$ cat src/rtl/serial_complement_pkg.sv
// Shared types and op codes for the bit-serial two's-complement controller.
package serial_complement_pkg;

  typedef enum logic [1:0] {
    IDLE  = 2'd0,
    SHIFT = 2'd1,
    DONE  = 2'd2
  } sc_state_t;

  localparam logic OP_NEG = 1'b0;
  localparam logic OP_ABS = 1'b1;

endpackage

$ cat src/rtl/serial_complement_half_adder.sv
// Single half-adder cell: the only arithmetic element of the serial complement engine.
module serial_complement_half_adder (
  input  logic a,
  input  logic carry_in,
  output logic carry_out,
  output logic out
);

  assign out       = a ^ carry_in;
  assign carry_out = a & carry_in;

endmodule

$ cat src/rtl/serial_complement_ctrl.sv
// Two-requester round-robin front end around one bit-serial two's-complement engine.
// Results leave on a valid/ready channel tagged with the owning requester.
module serial_complement_ctrl
  import serial_complement_pkg::*;
#(
  parameter int WIDTH = 8
) (
  input  logic             clk,
  input  logic             rst,
  input  logic             req0_valid,
  output logic             req0_ready,
  input  logic [WIDTH-1:0] req0_data,
  input  logic             req0_op,
  input  logic             req1_valid,
  output logic             req1_ready,
  input  logic [WIDTH-1:0] req1_data,
  input  logic             req1_op,
  output logic             res_valid,
  input  logic             res_ready,
  output logic [WIDTH-1:0] res_data,
  output logic             res_tag,
  output logic             res_ovf
);

  localparam int CNT_W = $clog2(WIDTH + 1);
  localparam logic [WIDTH-1:0] MIN_NEG = {1'b1, {(WIDTH-1){1'b0}}};

  sc_state_t        r_state;
  sc_state_t        w_next_state;
  logic             r_ptr;
  logic             w_grant1;
  logic             w_accept;
  logic             w_sel_op;
  logic [WIDTH-1:0] w_sel_data;
  logic             w_inv;
  logic             w_last;
  logic [WIDTH-1:0] r_shift;
  logic [WIDTH-1:0] r_res;
  logic             r_inv;
  logic             r_carry;
  logic             r_tag;
  logic             r_ovf;
  logic             r_valid;
  logic [CNT_W-1:0] r_cnt;
  logic             w_a;
  logic             w_sum;
  logic             w_carry_out;

  // r_ptr names the requester favoured when both are valid
  always_comb begin
    w_grant1 = 1'b0;
    if (req0_valid && req1_valid) begin
      w_grant1 = r_ptr;
    end else if (req1_valid) begin
      w_grant1 = 1'b1;
    end else begin
      w_grant1 = 1'b0;
    end
  end

  assign w_sel_data = w_grant1 ? req1_data : req0_data;
  assign w_sel_op   = w_grant1 ? req1_op : req0_op;
  assign w_inv      = (w_sel_op == OP_NEG) | w_sel_data[WIDTH-1];
  assign w_accept   = req0_ready | req1_ready;
  assign w_last     = (r_cnt == CNT_W'(WIDTH - 1));
  assign w_a        = r_shift[0] ^ r_inv;

  serial_complement_half_adder u_ha (
    .a         (w_a),
    .carry_in  (r_carry),
    .carry_out (w_carry_out),
    .out       (w_sum)
  );

  always_ff @(posedge clk or posedge rst) begin
    if (rst) begin
      r_state <= IDLE;
    end else begin
      r_state <= w_next_state;
    end
  end

  always_comb begin
    w_next_state = r_state;
    case (r_state)
      IDLE: begin
        if (w_accept) begin
          w_next_state = SHIFT;
        end else begin
          w_next_state = IDLE;
        end
      end
      SHIFT: begin
        if (w_last) begin
          w_next_state = DONE;
        end else begin
          w_next_state = SHIFT;
        end
      end
      DONE: begin
        if (res_ready) begin
          w_next_state = IDLE;
        end else begin
          w_next_state = DONE;
        end
      end
      default: w_next_state = IDLE;
    endcase
  end

  always_comb begin
    req0_ready = 1'b0;
    req1_ready = 1'b0;
    case (r_state)
      IDLE: begin
        req0_ready = req0_valid & ~w_grant1;
        req1_ready = req1_valid & w_grant1;
      end
      default: begin
        req0_ready = 1'b0;
        req1_ready = 1'b0;
      end
    endcase
  end

  always_ff @(posedge clk or posedge rst) begin
    if (rst) begin
      r_ptr <= 1'b0;
    end else if (w_accept) begin
      r_ptr <= ~w_grant1;
    end
  end

  // Carry is preloaded with inv so the first bit receives the +1 of the complement
  always_ff @(posedge clk or posedge rst) begin
    if (rst) begin
      r_shift <= '0;
      r_res   <= '0;
      r_inv   <= 1'b0;
      r_carry <= 1'b0;
      r_tag   <= 1'b0;
      r_ovf   <= 1'b0;
      r_valid <= 1'b0;
      r_cnt   <= '0;
    end else begin
      case (r_state)
        IDLE: begin
          if (w_accept) begin
            r_shift <= w_sel_data;
            r_tag   <= w_grant1;
            r_inv   <= w_inv;
            r_carry <= w_inv;
            r_ovf   <= w_inv & (w_sel_data == MIN_NEG);
            r_cnt   <= '0;
          end
        end
        SHIFT: begin
          r_shift <= r_shift >> 1;
          r_res   <= {w_sum, r_res[WIDTH-1:1]};
          r_carry <= w_carry_out;
          r_cnt   <= r_cnt + CNT_W'(1);
          if (w_last) begin
            r_valid <= 1'b1;
          end
        end
        DONE: begin
          if (res_ready) begin
            r_valid <= 1'b0;
          end
        end
        default: r_valid <= 1'b0;
      endcase
    end
  end

  assign res_valid = r_valid;
  assign res_data  = r_res;
  assign res_tag   = r_tag;
  assign res_ovf   = r_ovf;

endmodule

$ cat config.mk
export PLATFORM = asap7
export DESIGN_NAME = serial_complement_ctrl
export DESIGN_NICKNAME = d
export VERILOG_FILES = /design/src/rtl/serial_complement_pkg.sv /design/src/rtl/serial_complement_half_adder.sv /design/src/rtl/serial_complement_ctrl.sv
export SDC_FILE = /design/constraint.sdc
export NUM_CORES = 1
export LEC_CHECK = 0
export BUFFER_PORTS_ARGS = -buffer_cell BUFx2_ASAP7_75t_R
export CORE_MARGIN = 1
export CORE_UTILIZATION = 40
export CORNER = TC
export CTS_CLUSTER_DIAMETER = 10
export DETAILED_ROUTE_END_ITERATION = 12
export PLACE_DENSITY = 0.73
export SETUP_SLACK_MARGIN = 2.0
export SLEW_MARGIN = 20
export SYNTH_ARGS = -nofsm -noshare
export SYNTH_HDL_FRONTEND = slang
export SYNTH_SLANG_ARGS = --single-unit
$ cat constraint.sdc
# times in ps, capacitances in fF
create_clock -name clk -period 285 [get_ports clk]
set_clock_uncertainty 5 [all_clocks]
set_input_delay 42.75 -clock clk [delete_from_list [all_inputs] [get_ports clk]]
set_output_delay 42.75 -clock clk [all_outputs]
set_load 2 [all_outputs]
Word level (Yosys, flattened, before mapping)

Cells that the tools add are included.

Register bits after elaboration: 28
Word-level logic and storage cells: 54
Output and inout port bits: 13
Input port bits: 23

Multiplexer cells: 19
Reductions and logical operators: 6
Add/sub/neg operators: 1
Equality and inequality tests: 7
Bitwise gates (word level): 11

Operators by type and width:

| kind                                                | number |
|---|---|
| 2-to-1 mux 8 bit                                    | 2 |
| case mux 8 bit (2 select lines)                     | 1 |
| 2-to-1 mux 1 bit                                    | 9 |
| equality test 8 bit, second input constant          | 1 |
| case mux 4 bit (2 select lines)                     | 1 |
| inequality test 2 bit, second input constant        | 3 |
| case mux 2 bit (3 select lines)                     | 1 |
| adder 4 x 1 -> 4 bit, second input constant         | 1 |
| AND 1 bit                                           | 4 |
| equality test 4 x 3 -> 1 bit, second input constant | 1 |
| 2-to-1 mux 2 bit                                    | 2 |
| 2-to-1 mux 4 bit                                    | 1 |
| AND reduction 2 bit                                 | 2 |
| NOT 1 bit                                           | 3 |
| case mux 1 bit (3 select lines)                     | 1 |
| AND reduction 3 bit                                 | 1 |
| equality test 2 x 1 -> 1 bit, second input constant | 1 |
| equality test 2 bit, second input constant          | 1 |
| logical NOT 2 bit                                   | 1 |
| bitwise OR 1 bit                                    | 2 |
| case mux 1 bit (2 select lines)                     | 1 |
| nonzero test 2 bit                                  | 1 |
| XOR 1 bit                                           | 2 |
| logical AND 1 bit                                   | 1 |

Depth between registers and ports, before layout

Gate-level depths: netlist of the first run.

Word-level depth: 8
Mapped depth: 6
Depth with buffers taken out: 4

Hierarchy

Synthesis of the first run repeated with hierarchy kept, for this count alone.

Cell total of the unflattened synthesis: 158
Area total of the unflattened synthesis: 22.337 sq um

By module, submodules not included:

| module                       | cells an instance | area each (sq um) | times used |
|---|---|---|---|
| serial_complement_ctrl       | 156               | 22.074            | 1 |
| serial_complement_half_adder | 2                 | 0.262             | 1 |

Worst setup path after synthesis of the first run

No wires, ideal clock.

Path kind: reg2reg
From: register r_state[1]
To: register r_shift[0]
Path buffers: 2
Library setup time: 20.7 ps
Data required time: 259.3 ps
Arrival: 210.5 ps
Path slack: 48.8 ps
Cell stages (with the launch flop): 6
Path through: DFFASRHQNx1 > BUFx6f > OA211x2 > BUFx6f > AOI21x1 > AO221x2

Word-level cells in the longest chain between the ends: 5
Elaborated cells between the ends (all ways): 9

RTL lines:

| item                                   | line                                                         | source |
|---|---|---|
| start: declaration                     | serial_complement_ctrl.sv:28                                 | `sc_state_t r_state;` |
| start signal: assignment               | serial_complement_ctrl.sv:79                                 | `r_state <= w_next_state;` |
| logical NOT 2 bit                      | serial_complement_ctrl.sv:114, serial_complement_ctrl.sv:146 |  |
| 2-to-1 mux 1 bit                       | serial_complement_ctrl.sv:114                                | `case (r_state)` |
| bitwise OR 1 bit                       | serial_complement_ctrl.sv:64                                 | `assign w_accept = req0_ready \| req1_ready;` |
| inequality test 2 bit (no source line) | -                                                            |  |
| AND reduction 2 bit (no source line)   | -                                                            |  |
| end signal: assignment                 | serial_complement_ctrl.sv:149                                | `r_shift <= w_sel_data;` |
| end signal: assignment                 | serial_complement_ctrl.sv:158                                | `r_shift <= r_shift >> 1;` |
| end: declaration                       | serial_complement_ctrl.sv:37                                 | `logic [WIDTH-1:0] r_shift;` |

Parallel ways exist; a longest one is shown, timed or not.
A chain may end at the register's enable or synchronous reset.

Worst setup path after layout of the first run

From: register r_state[0]
To: output req0_ready

Word-level cells in the longest chain between the ends: 2

RTL lines:

| item              | line                          | source |
|---|---|---|
| logical NOT 2 bit | serial_complement_ctrl.sv:114 |  |
| 2-to-1 mux 1 bit  | serial_complement_ctrl.sv:114 |  |
| end: declaration  | serial_complement_ctrl.sv:11  | `output logic req0_ready,` |

Every way passes these cells.

==> results of run 1 <==
[final timing paths]
kind	from	to	depth (start not counted)
max	r_state[0]	req0_ready	5
min	req0_data[2]	r_shift[2]	3
max reg2reg	r_state[0]	r_shift[1]	4
max in group asynchronous	rst	r_shift[7]	3
min reg2reg	r_carry	r_carry	1
min in group asynchronous	rst	res_data[2]	3
[logic make-up (layout without fill, tap and decap cells)]
group,after synthesis,after routing,share of synthesized area [%]
AO/OA/AOI/OAI,49,49,25.3
buffers and inverters,38,84,9.08
AND/OR/NAND/NOR,35,35,14.6
flip-flops,28,28,48.6
XOR/XNOR,3,3,2.20
other,1,28,0.200
[stage by stage]
stage	cells	setup slack [ps]	total power (uW)	hold WS, ps
finish	281	10.6	577	5.34
detailed placement	270	44.7	517	55.6
floorplan	181	48.8	467	51.2
CTS	275	2.00	568	5.22
global route	281	3.06	602	3.52
global placement	270	49.3	514	54.9
[sequential cells by signal, indices dropped and copies added (netlist names)]
register,flops
res_tag,1
r_carry,1
r_state,2
r_inv,1
res_ovf,1
r_shift,8
res_valid,1
res_data,8
r_cnt,4
r_ptr,1
[area by class of cell]
class / count / share of cell area, %
clock buffers: 3 / 0.777
clock inverters: 1 / 0.259
inverters: 32 / 4.97
multi-input cells: 87 / 33.0
flip-flops and latches: 28 / 37.7
well taps: 54 / 5.59
tie cells: 28 / 4.35
repair buffers: 48 / 13.3
[what timing repair did]
action                     in CTS  in global routing
setup buffers                   1                  6
setup endpoints to repair       2                  2
gates resized for setup         3                  0
pin swaps                       0                  1
[power groups by stage]
stage                     Sequential, uW  Combinational, uW  Clock (uW)
after floorplan                      213                254           0
after global placement               216                298           0
after detailed placement             217                300           0
after CTS                            212                308        48.3
after global routing                 215                336        51.1
final                                211                318        47.1
[critical path: cells and delay by family (launching register included)]
kind | cells | cell delay [ps]
DFF | 1 | 73
and+or+nand+nor | 3 | 50
buffers and inverters | 2 | 49
[synthesized netlist by cell type, drive strengths merged]
master      n  area share, %
INV        32            6.4
DFFASRHQN  28             49
AO21       15            6.0
OR3        10            4.0
OA211       8            4.3
OA21        8            3.7
AND2        6            2.4
AND3        6            2.4
AO221       6            4.4
BUF         6            2.7
OAI21       5            2.7
NAND2       4            1.6
OR4         4            1.9
AOI21       3            1.6
XNOR2       3            2.2
AO32        2            1.1
NOR2        2           0.80
AND4        1           0.47
AND5        1           0.53
AO22        1           0.67
AOI211      1           0.80
OR5         1           0.53
TIEHI       1           0.20
[routing by layer]
metal / track usage, % / wire length [um]
M3: 10.8 / 177
M7: 0 / 0
M2: 13.2 / 156
M4: 3.26 / 55
M5: 1.46 / 5
M6: 0 / 0
==> impl_metrics.toml, run 1 <==
[outcome]
status = "completed"

[power]
p_comb_share_pct = 55.2
sequentialPowerShare_pct = 36.6
power_switching_uw = 210
power_density_mw_per_mm2 = 20500
swShare_pct = 36.4
p_int_uw = 367
p_leak_uw = 0.0186
p_clk_share_pct = 8.2
ir_drop_v = 0.00355

[clocking]
ctsHoldBuffers = 0
ctsHtreeMaxLevel = 1
cts_sinks = 28
cts_tree = "built"
cts-buffers-inserted = 3
root_buffer = "BUFx2"
clockBufferDepth = 2
clk_pin_slew_ps = 47
clkLatencyLatePin_ps = 52

[drt]
viasPerCell = 5.84
drtIter0Drc = 40
drtAntennaViolNets = 0
dr.pass1.iters = 2
routedWlPerCell_um = 1.40
routed_wl_um = 394
drc = 0
dr_total_vias = 1641

[floorplanning]
die_height_um = 9.39
io_pins = 36
fp.dieW_um = 9.39
die_area_sq_um = 88.1
num_rows = 27
initial_core_util_pct = 40.8
core_sq_um = 53.5

[sta]
setup_viol = 0
post-route-period-util_pct = 96.3
rsz0062_at_grt = "no"
finalHoldViolations = 0
worstMarginPinSlew_ps = 80.8
fin_tns_setup_ps = 0
max_freq_mhz = 3640
drv_slew = 0
post-route-min-period_ps = 274
max-slew-margin-rel_pct = 74.8

[global_route]
grt.total_usage_pct = 5.85
grt_max_degree = 29
grt.overflow.total = 0
grt_pass1_wl_um = 674
grt_pass1_vias = 1582

[finish]
multi_input_area_sq_um = 9.30
postLayoutCoreUtil_pct = 52.6
final_area_sq_um = 28.2
final_cell_mix = "BUFx2, INVx1, DFFASRHQNx1, TIEHIx1, AO21x1"
drive_gt1_share_pct = 37.4
syn_to_final_growth_pct = 29.0
nets = 251
mostFrequentLayoutCell = "BUFx2"
ff_latch_area_sq_um = 10.6
fillers = 308
antenna_cells = 0

[placement]
io_buffers = 35
gp_congestion = 0.521
place_hpwl_um = 318
place_area_sq_um = 27.1

[yosys]
avgSynthCellArea_sq_um = 0.142
synth_warnings = 1
postSynthCellCount = 154
synth.distinct_cells = 24
seq_area_frac_synth_pct = 48.6
synth_area_sq_um = 21.8
synth-seq-cells = 28

[critical_path]
arrival_ps = 227
path_max_fanout = 7
startpoint_type = "flop"
required_ps = 237
crit_chain = "BUFx6f > AND2x4 > NAND2x2 > NOR2x1 > BUFx2"
critPathKind = "reg2out"
worstSetupEndpointType = "output pin"
slowest_stage = "DFFASRHQNx1"
crit_path_max_incr_delay_ps = 73
r2r_setup_slack_ps = 25

[flow_run]
cap_viol_max_count = 0

[worst_hold_path]
hp-class = "in2reg"
Note: power is estimated with default switching activity, not from simulation.
==> run 2, diff against run 1 <==
- CORE_ASPECT_RATIO: default -> 2
- SETUP_SLACK_MARGIN: 2.0 -> default
==> impl_metrics.toml, run 2 (same netlist as run 1, synthesis figures left out) <==
[outcome]
status = "completed"

[global_route]
grt.total_usage_pct = 5.91
grt_pass1_wl_um = 682
grt_max_degree = 29
grt_pass1_vias = 1594
grt.overflow.total = 0

[clocking]
clkLatencyLatePin_ps = 52
cts-buffers-inserted = 3
clk_pin_slew_ps = 47
cts_sinks = 28
ctsHtreeMaxLevel = 1
ctsHoldBuffers = 0
clockBufferDepth = 2
root_buffer = "BUFx2"
cts_tree = "built"

[sta]
post-route-min-period_ps = 277
final.setup.worst_slack_ps = 8.39
worstMarginPinSlew_ps = 82.7
setup_viol = 0
post-route-period-util_pct = 97.1
hold_ws_ps = 7.03
drv_slew = 0
finalHoldViolations = 0
max-slew-margin-rel_pct = 74.2
max_freq_mhz = 3620

[floorplanning]
io_pins = 36
die_area_sq_um = 89.9
core_sq_um = 53.2
num_rows = 38
initial_core_util_pct = 41.0
fp.dieW_um = 7.22
die_height_um = 12.4

[critical_path]
path_max_fanout = 4
rr_worst_depth = 3
startpoint_type = "flop"
worst_setup_path_startpoint = "r_ptr"
required_ps = 237
cp-endpoint = "req0_ready"
r2r-start = "r_state[0]"
critPathKind = "reg2out"
r2r-end = "r_shift[4]"
r2r_setup_slack_ps = 39
worstSetupEndpointType = "output pin"
arrival_ps = 229

[drt]
drt-m2-wl_um = 126
routedWlPerCell_um = 1.35
drtAntennaViolNets = 0
routed_wl_um = 402
dr.pass1.iters = 3
drtIter0Drc = 49
dr_total_vias = 1595
viasPerCell = 5.37
m3WireLength_um = 229
drc = 0
wl_m4_um = 31

[power]
power_density_mw_per_mm2 = 20200
finalPower_uw = 573
ir_drop_v = 0.00751
p_leak_uw = 0.0178

[finish]
antenna_cells = 0
fillers = 305
fin_cells = 297
final_cell_mix = "BUFx2, INVx1, DFFASRHQNx1, TIEHIx1, AO21x1"
syn_to_final_growth_pct = 29.7
final_area_sq_um = 28.3
mostFrequentLayoutCell = "BUFx2"
drive_gt1_share_pct = 35.7
nets = 245

[placement]
place_area_sq_um = 27.7
place_inst = 292
io_buffers = 35
place_hpwl_um = 332
place_ws_ps = 48.1
gp_congestion = 0.551

[flow_run]
cap_viol_max_count = 0

[worst_hold_path]
hp-class = "in2reg"
## run 2: what timing repair did
item	4_1_cts	5_1_grt
setup buffers	0	1
endpoints found under the hold margin	0	0
gates resized for setup	0	2
setup endpoints to repair	0	2
## run 2: per-stage QoR
stage	setup TNS, ps	util [%]
6_report	0	53.2
5_1_grt	-0.595	53.2
4_1_cts	0	52.9
3_5_place_dp	0	52.1
3_3_place_gp	0	52.1
2_1_floorplan	0	-
## run 2: worst max-delay path: stages (launching register included)
cell	delay, ps
DFFASRHQNx1	80
NAND2x1	31
AND2x2	31
NOR2x1	12
BUFx2	22
## run 2: final cells by class
type                    instances  area [sq um]  share of cell area (%)
flip-flops and latches         28          10.6                    37.5
multi-input cells              87          9.30                    32.9
repair buffers                 42          3.16                    11.2
well taps                      76          2.22                    7.83
inverters                      32          1.40                    4.94
tie cells                      28          1.22                    4.33
clock buffers                   4         0.394                    1.39
## run 2: layer usage
layer | track usage [%] | share of wire (%)
M4 | 2.33 | 7.7
M5 | 2.31 | 3.5
M7 | 0 | 0
M3 | 13.5 | 57
M6 | 0 | 0
M2 | 10.4 | 31
## run 2: where the power goes
part | switching, uW | internal (uW) | leakage (uW) | total [uW]
clock network | 33.6 | 22.7 | 0.000443 | 56.4
registers | 26.6 | 186 | 0.00490 | 212
logic | 147 | 158 | 0.0124 | 304
total | 207 | 366 | 0.0178 | 573
## run 2: worst min-delay path by stage
| stage | cells after the start | startpoint | end |
|---|---|---|---|
| after CTS | 3 | req0_data[2] | r_shift[2] |
| final | 3 | req0_data[2] | r_shift[2] |
| after detailed placement | 1 | r_inv | r_inv |
| after global placement | 1 | r_inv | r_inv |
| after floorplan | 2 | req0_valid | r_ptr |
| after global routing | 3 | req0_data[2] | r_shift[2] |
==> run 3, diff against run 2 <==
- ABC_AREA: default -> 1
- PLACE_DENSITY: 0.73 -> 0.72
==> impl_metrics.toml, run 3 <==
[finish]
antenna_cells = 0
nets = 264
final_cell_mix = "BUFx2, DFFASRHQNx1, TIEHIx1"
drive_gt1_share_pct = 25.8
postLayoutCoreUtil_pct = 51.5
mostFrequentLayoutCell = "BUFx2"
syn_to_final_growth_pct = 26.1

[placement]
place_hpwl_um = 344
gp_congestion = 0.510
io_buffers = 35
place_ws_ps = 46.2

[drt]
routed_wl_um = 417
routedWlPerCell_um = 1.30
wl_m4_um = 30
drc = 0
dr_total_vias = 1655
dr.pass1.iters = 2
drt-m2-wl_um = 137
viasPerCell = 5.17
drtIter0Drc = 34
drtAntennaViolNets = 0
m3WireLength_um = 232

[critical_path]
cp_top_family = "flip-flops"
arrival_ps = 227
required_ps = 237
critPathKind = "reg2out"
path_max_fanout = 5
crit_path_max_incr_delay_ps = 70
path_buf_inv = 2
startpoint_type = "flop"
worstSetupEndpointType = "output pin"
crit_chain = "AOI21x1 > INVx2 > AND2x2 > BUFx2"
slowest_stage = "DFFASRHQNx1"

[sta]
rsz0062_at_grt = "no"
drv_slew = 0
final.setup.worst_slack_ps = 9.88
max-slew-margin-rel_pct = 72.4
post-route-min-period_ps = 275
worstMarginPinSlew_ps = 88.4
setup_viol = 0
max_freq_mhz = 3630
finalHoldViolations = 0
fin_tns_setup_ps = 0
post-route-period-util_pct = 96.5

[floorplanning]
die_area_sq_um = 97.0
io_pins = 36
die_height_um = 13.0
num_rows = 40
core_sq_um = 58.9
initial_core_util_pct = 40.8
fp.dieW_um = 7.48

[yosys]
synth_commonest_cells = "DFFASRHQNx1, INVx1, AO21x1"
synth.distinct_cells = 23
avgSynthCellArea_sq_um = 0.139
synth.most_common_cell = "DFFASRHQNx1"
synth_top_cell_by_area = "DFFASRHQNx1"
async_flop_share_pct = 100
seq_area_frac_synth_pct = 44.1
synth-seq-cells = 28
synth_top_area_share_pct = 44.1
yosys-top-cells-area = "DFFASRHQNx1, OAI21x1, AO21x1, NOR2x1, NAND2x1"
synth_area_sq_um = 24.1
synth_ff_type = "DFFASRHQNx1"
postSynthCellCount = 173
synth_warnings = 1

[clocking]
cts-buffers-inserted = 3
clk_pin_slew_ps = 30
ctsHtreeMaxLevel = 1
root_buffer = "BUFx4"
cts_sinks = 28
ctsHoldBuffers = 0
cts_tree = "built"
clkLatencyLatePin_ps = 56
clockBufferDepth = 2

[worst_hold_path]
hp-class = "in2async"

[outcome]
status = "completed"

[power]
finalPower_uw = 638
power_density_mw_per_mm2 = 21000
ir_drop_v = 0.00847
p_leak_uw = 0.0183

[global_route]
grt_max_degree = 32
grt.overflow.total = 0
grt_pass1_vias = 1655
grt_pass1_wl_um = 706
grt.total_usage_pct = 5.61

[flow_run]
cap_viol_max_count = 0
## run 3: cell count changes in the layout (fill, tap and decap cells not counted), sizes merged, moves of 4 or more
cell / change
OA211: -8
NOR2: +15
NAND2: +11
NAND3: +6
AO21: +9
AO221: -6
OR3: -5
OAI21: +15
OA21: -4
OR4: -4
INV: -4
## run 3: worst min-delay path: stages
cell   delay (ps)
BUFx2          15
INVx1           7
BUFx3          40
## run 3: kinds of logic after synthesis
logic type,after synthesis,synth area share (%)
AO/OA/AOI/OAI,53,22.7
XOR/XNOR,2,1.33
buffers and inverters,32,8.55
flip-flops,28,44.1
other,1,0.182
AND/OR/NAND/NOR,57,23.1
## run 3: routing by layer
metal	vias to the layer above	global-route usage (%)	part of all wire, %
M1	664	-	-
M2	908	9.81	33
M3	66	13.0	56
M4	17	1.83	7.2
M5	0	2.50	3.8
M6	0	0	0
M7	-	0	0
## run 3: area by class of cell
| type | count | area [sq um] |
|---|---|---|
| Tap cell | 80 | 2.33 |
| Clock inverter | 1 | 0.0729 |
| Timing Repair Buffer | 41 | 3.13 |
| Sequential cell | 28 | 10.6 |
| Multi-Input combinational cell | 112 | 11.3 |
| Fill cell | 333 | 28.6 |
| Tie cell | 28 | 1.22 |
| Inverter | 27 | 1.31 |
| Clock buffer | 3 | 0.306 |
## run 3: metrics by stage
| step | std cells | instance area (sq um) | hold slack, ps |
|---|---|---|---|
| 6_report | 320 | 30.3 | 6.43 |
| 5_1_grt | 320 | 30.3 | 8.77 |
| 4_1_cts | 320 | 30.3 | 9.00 |
| 3_5_place_dp | 315 | 29.9 | 54.3 |
| 3_3_place_gp | 315 | 29.9 | 54.0 |
| 2_1_floorplan | 200 | 25.2 | 51.9 |
## run 3: repair_timing
item,in CTS,in global routing
setup buffers,1,0
setup endpoints to repair,1,0
resized for setup,1,0
## run 3: final timing paths
check / from / endpoint / slack, ps / cells past startpoint
setup / recovery: r_ptr / req0_ready / 10 / 4
hold / removal: rst / res_data[6] / 6 / 3
setup reg to reg: r_ptr / r_shift[4] / 40 / 6
hold reg to reg: r_inv / r_inv / 52 / 1
max in group asynchronous: rst / r_state[0] / 239 / 3
min in group clk: req1_data[0] / res_ovf / 9 / 4
## run 3: power by group
group	internal [uW]	switching (uW)	total (uW)
clock network	20.8	35.8	56.6
logic	164	190	354
registers	192	35.4	228
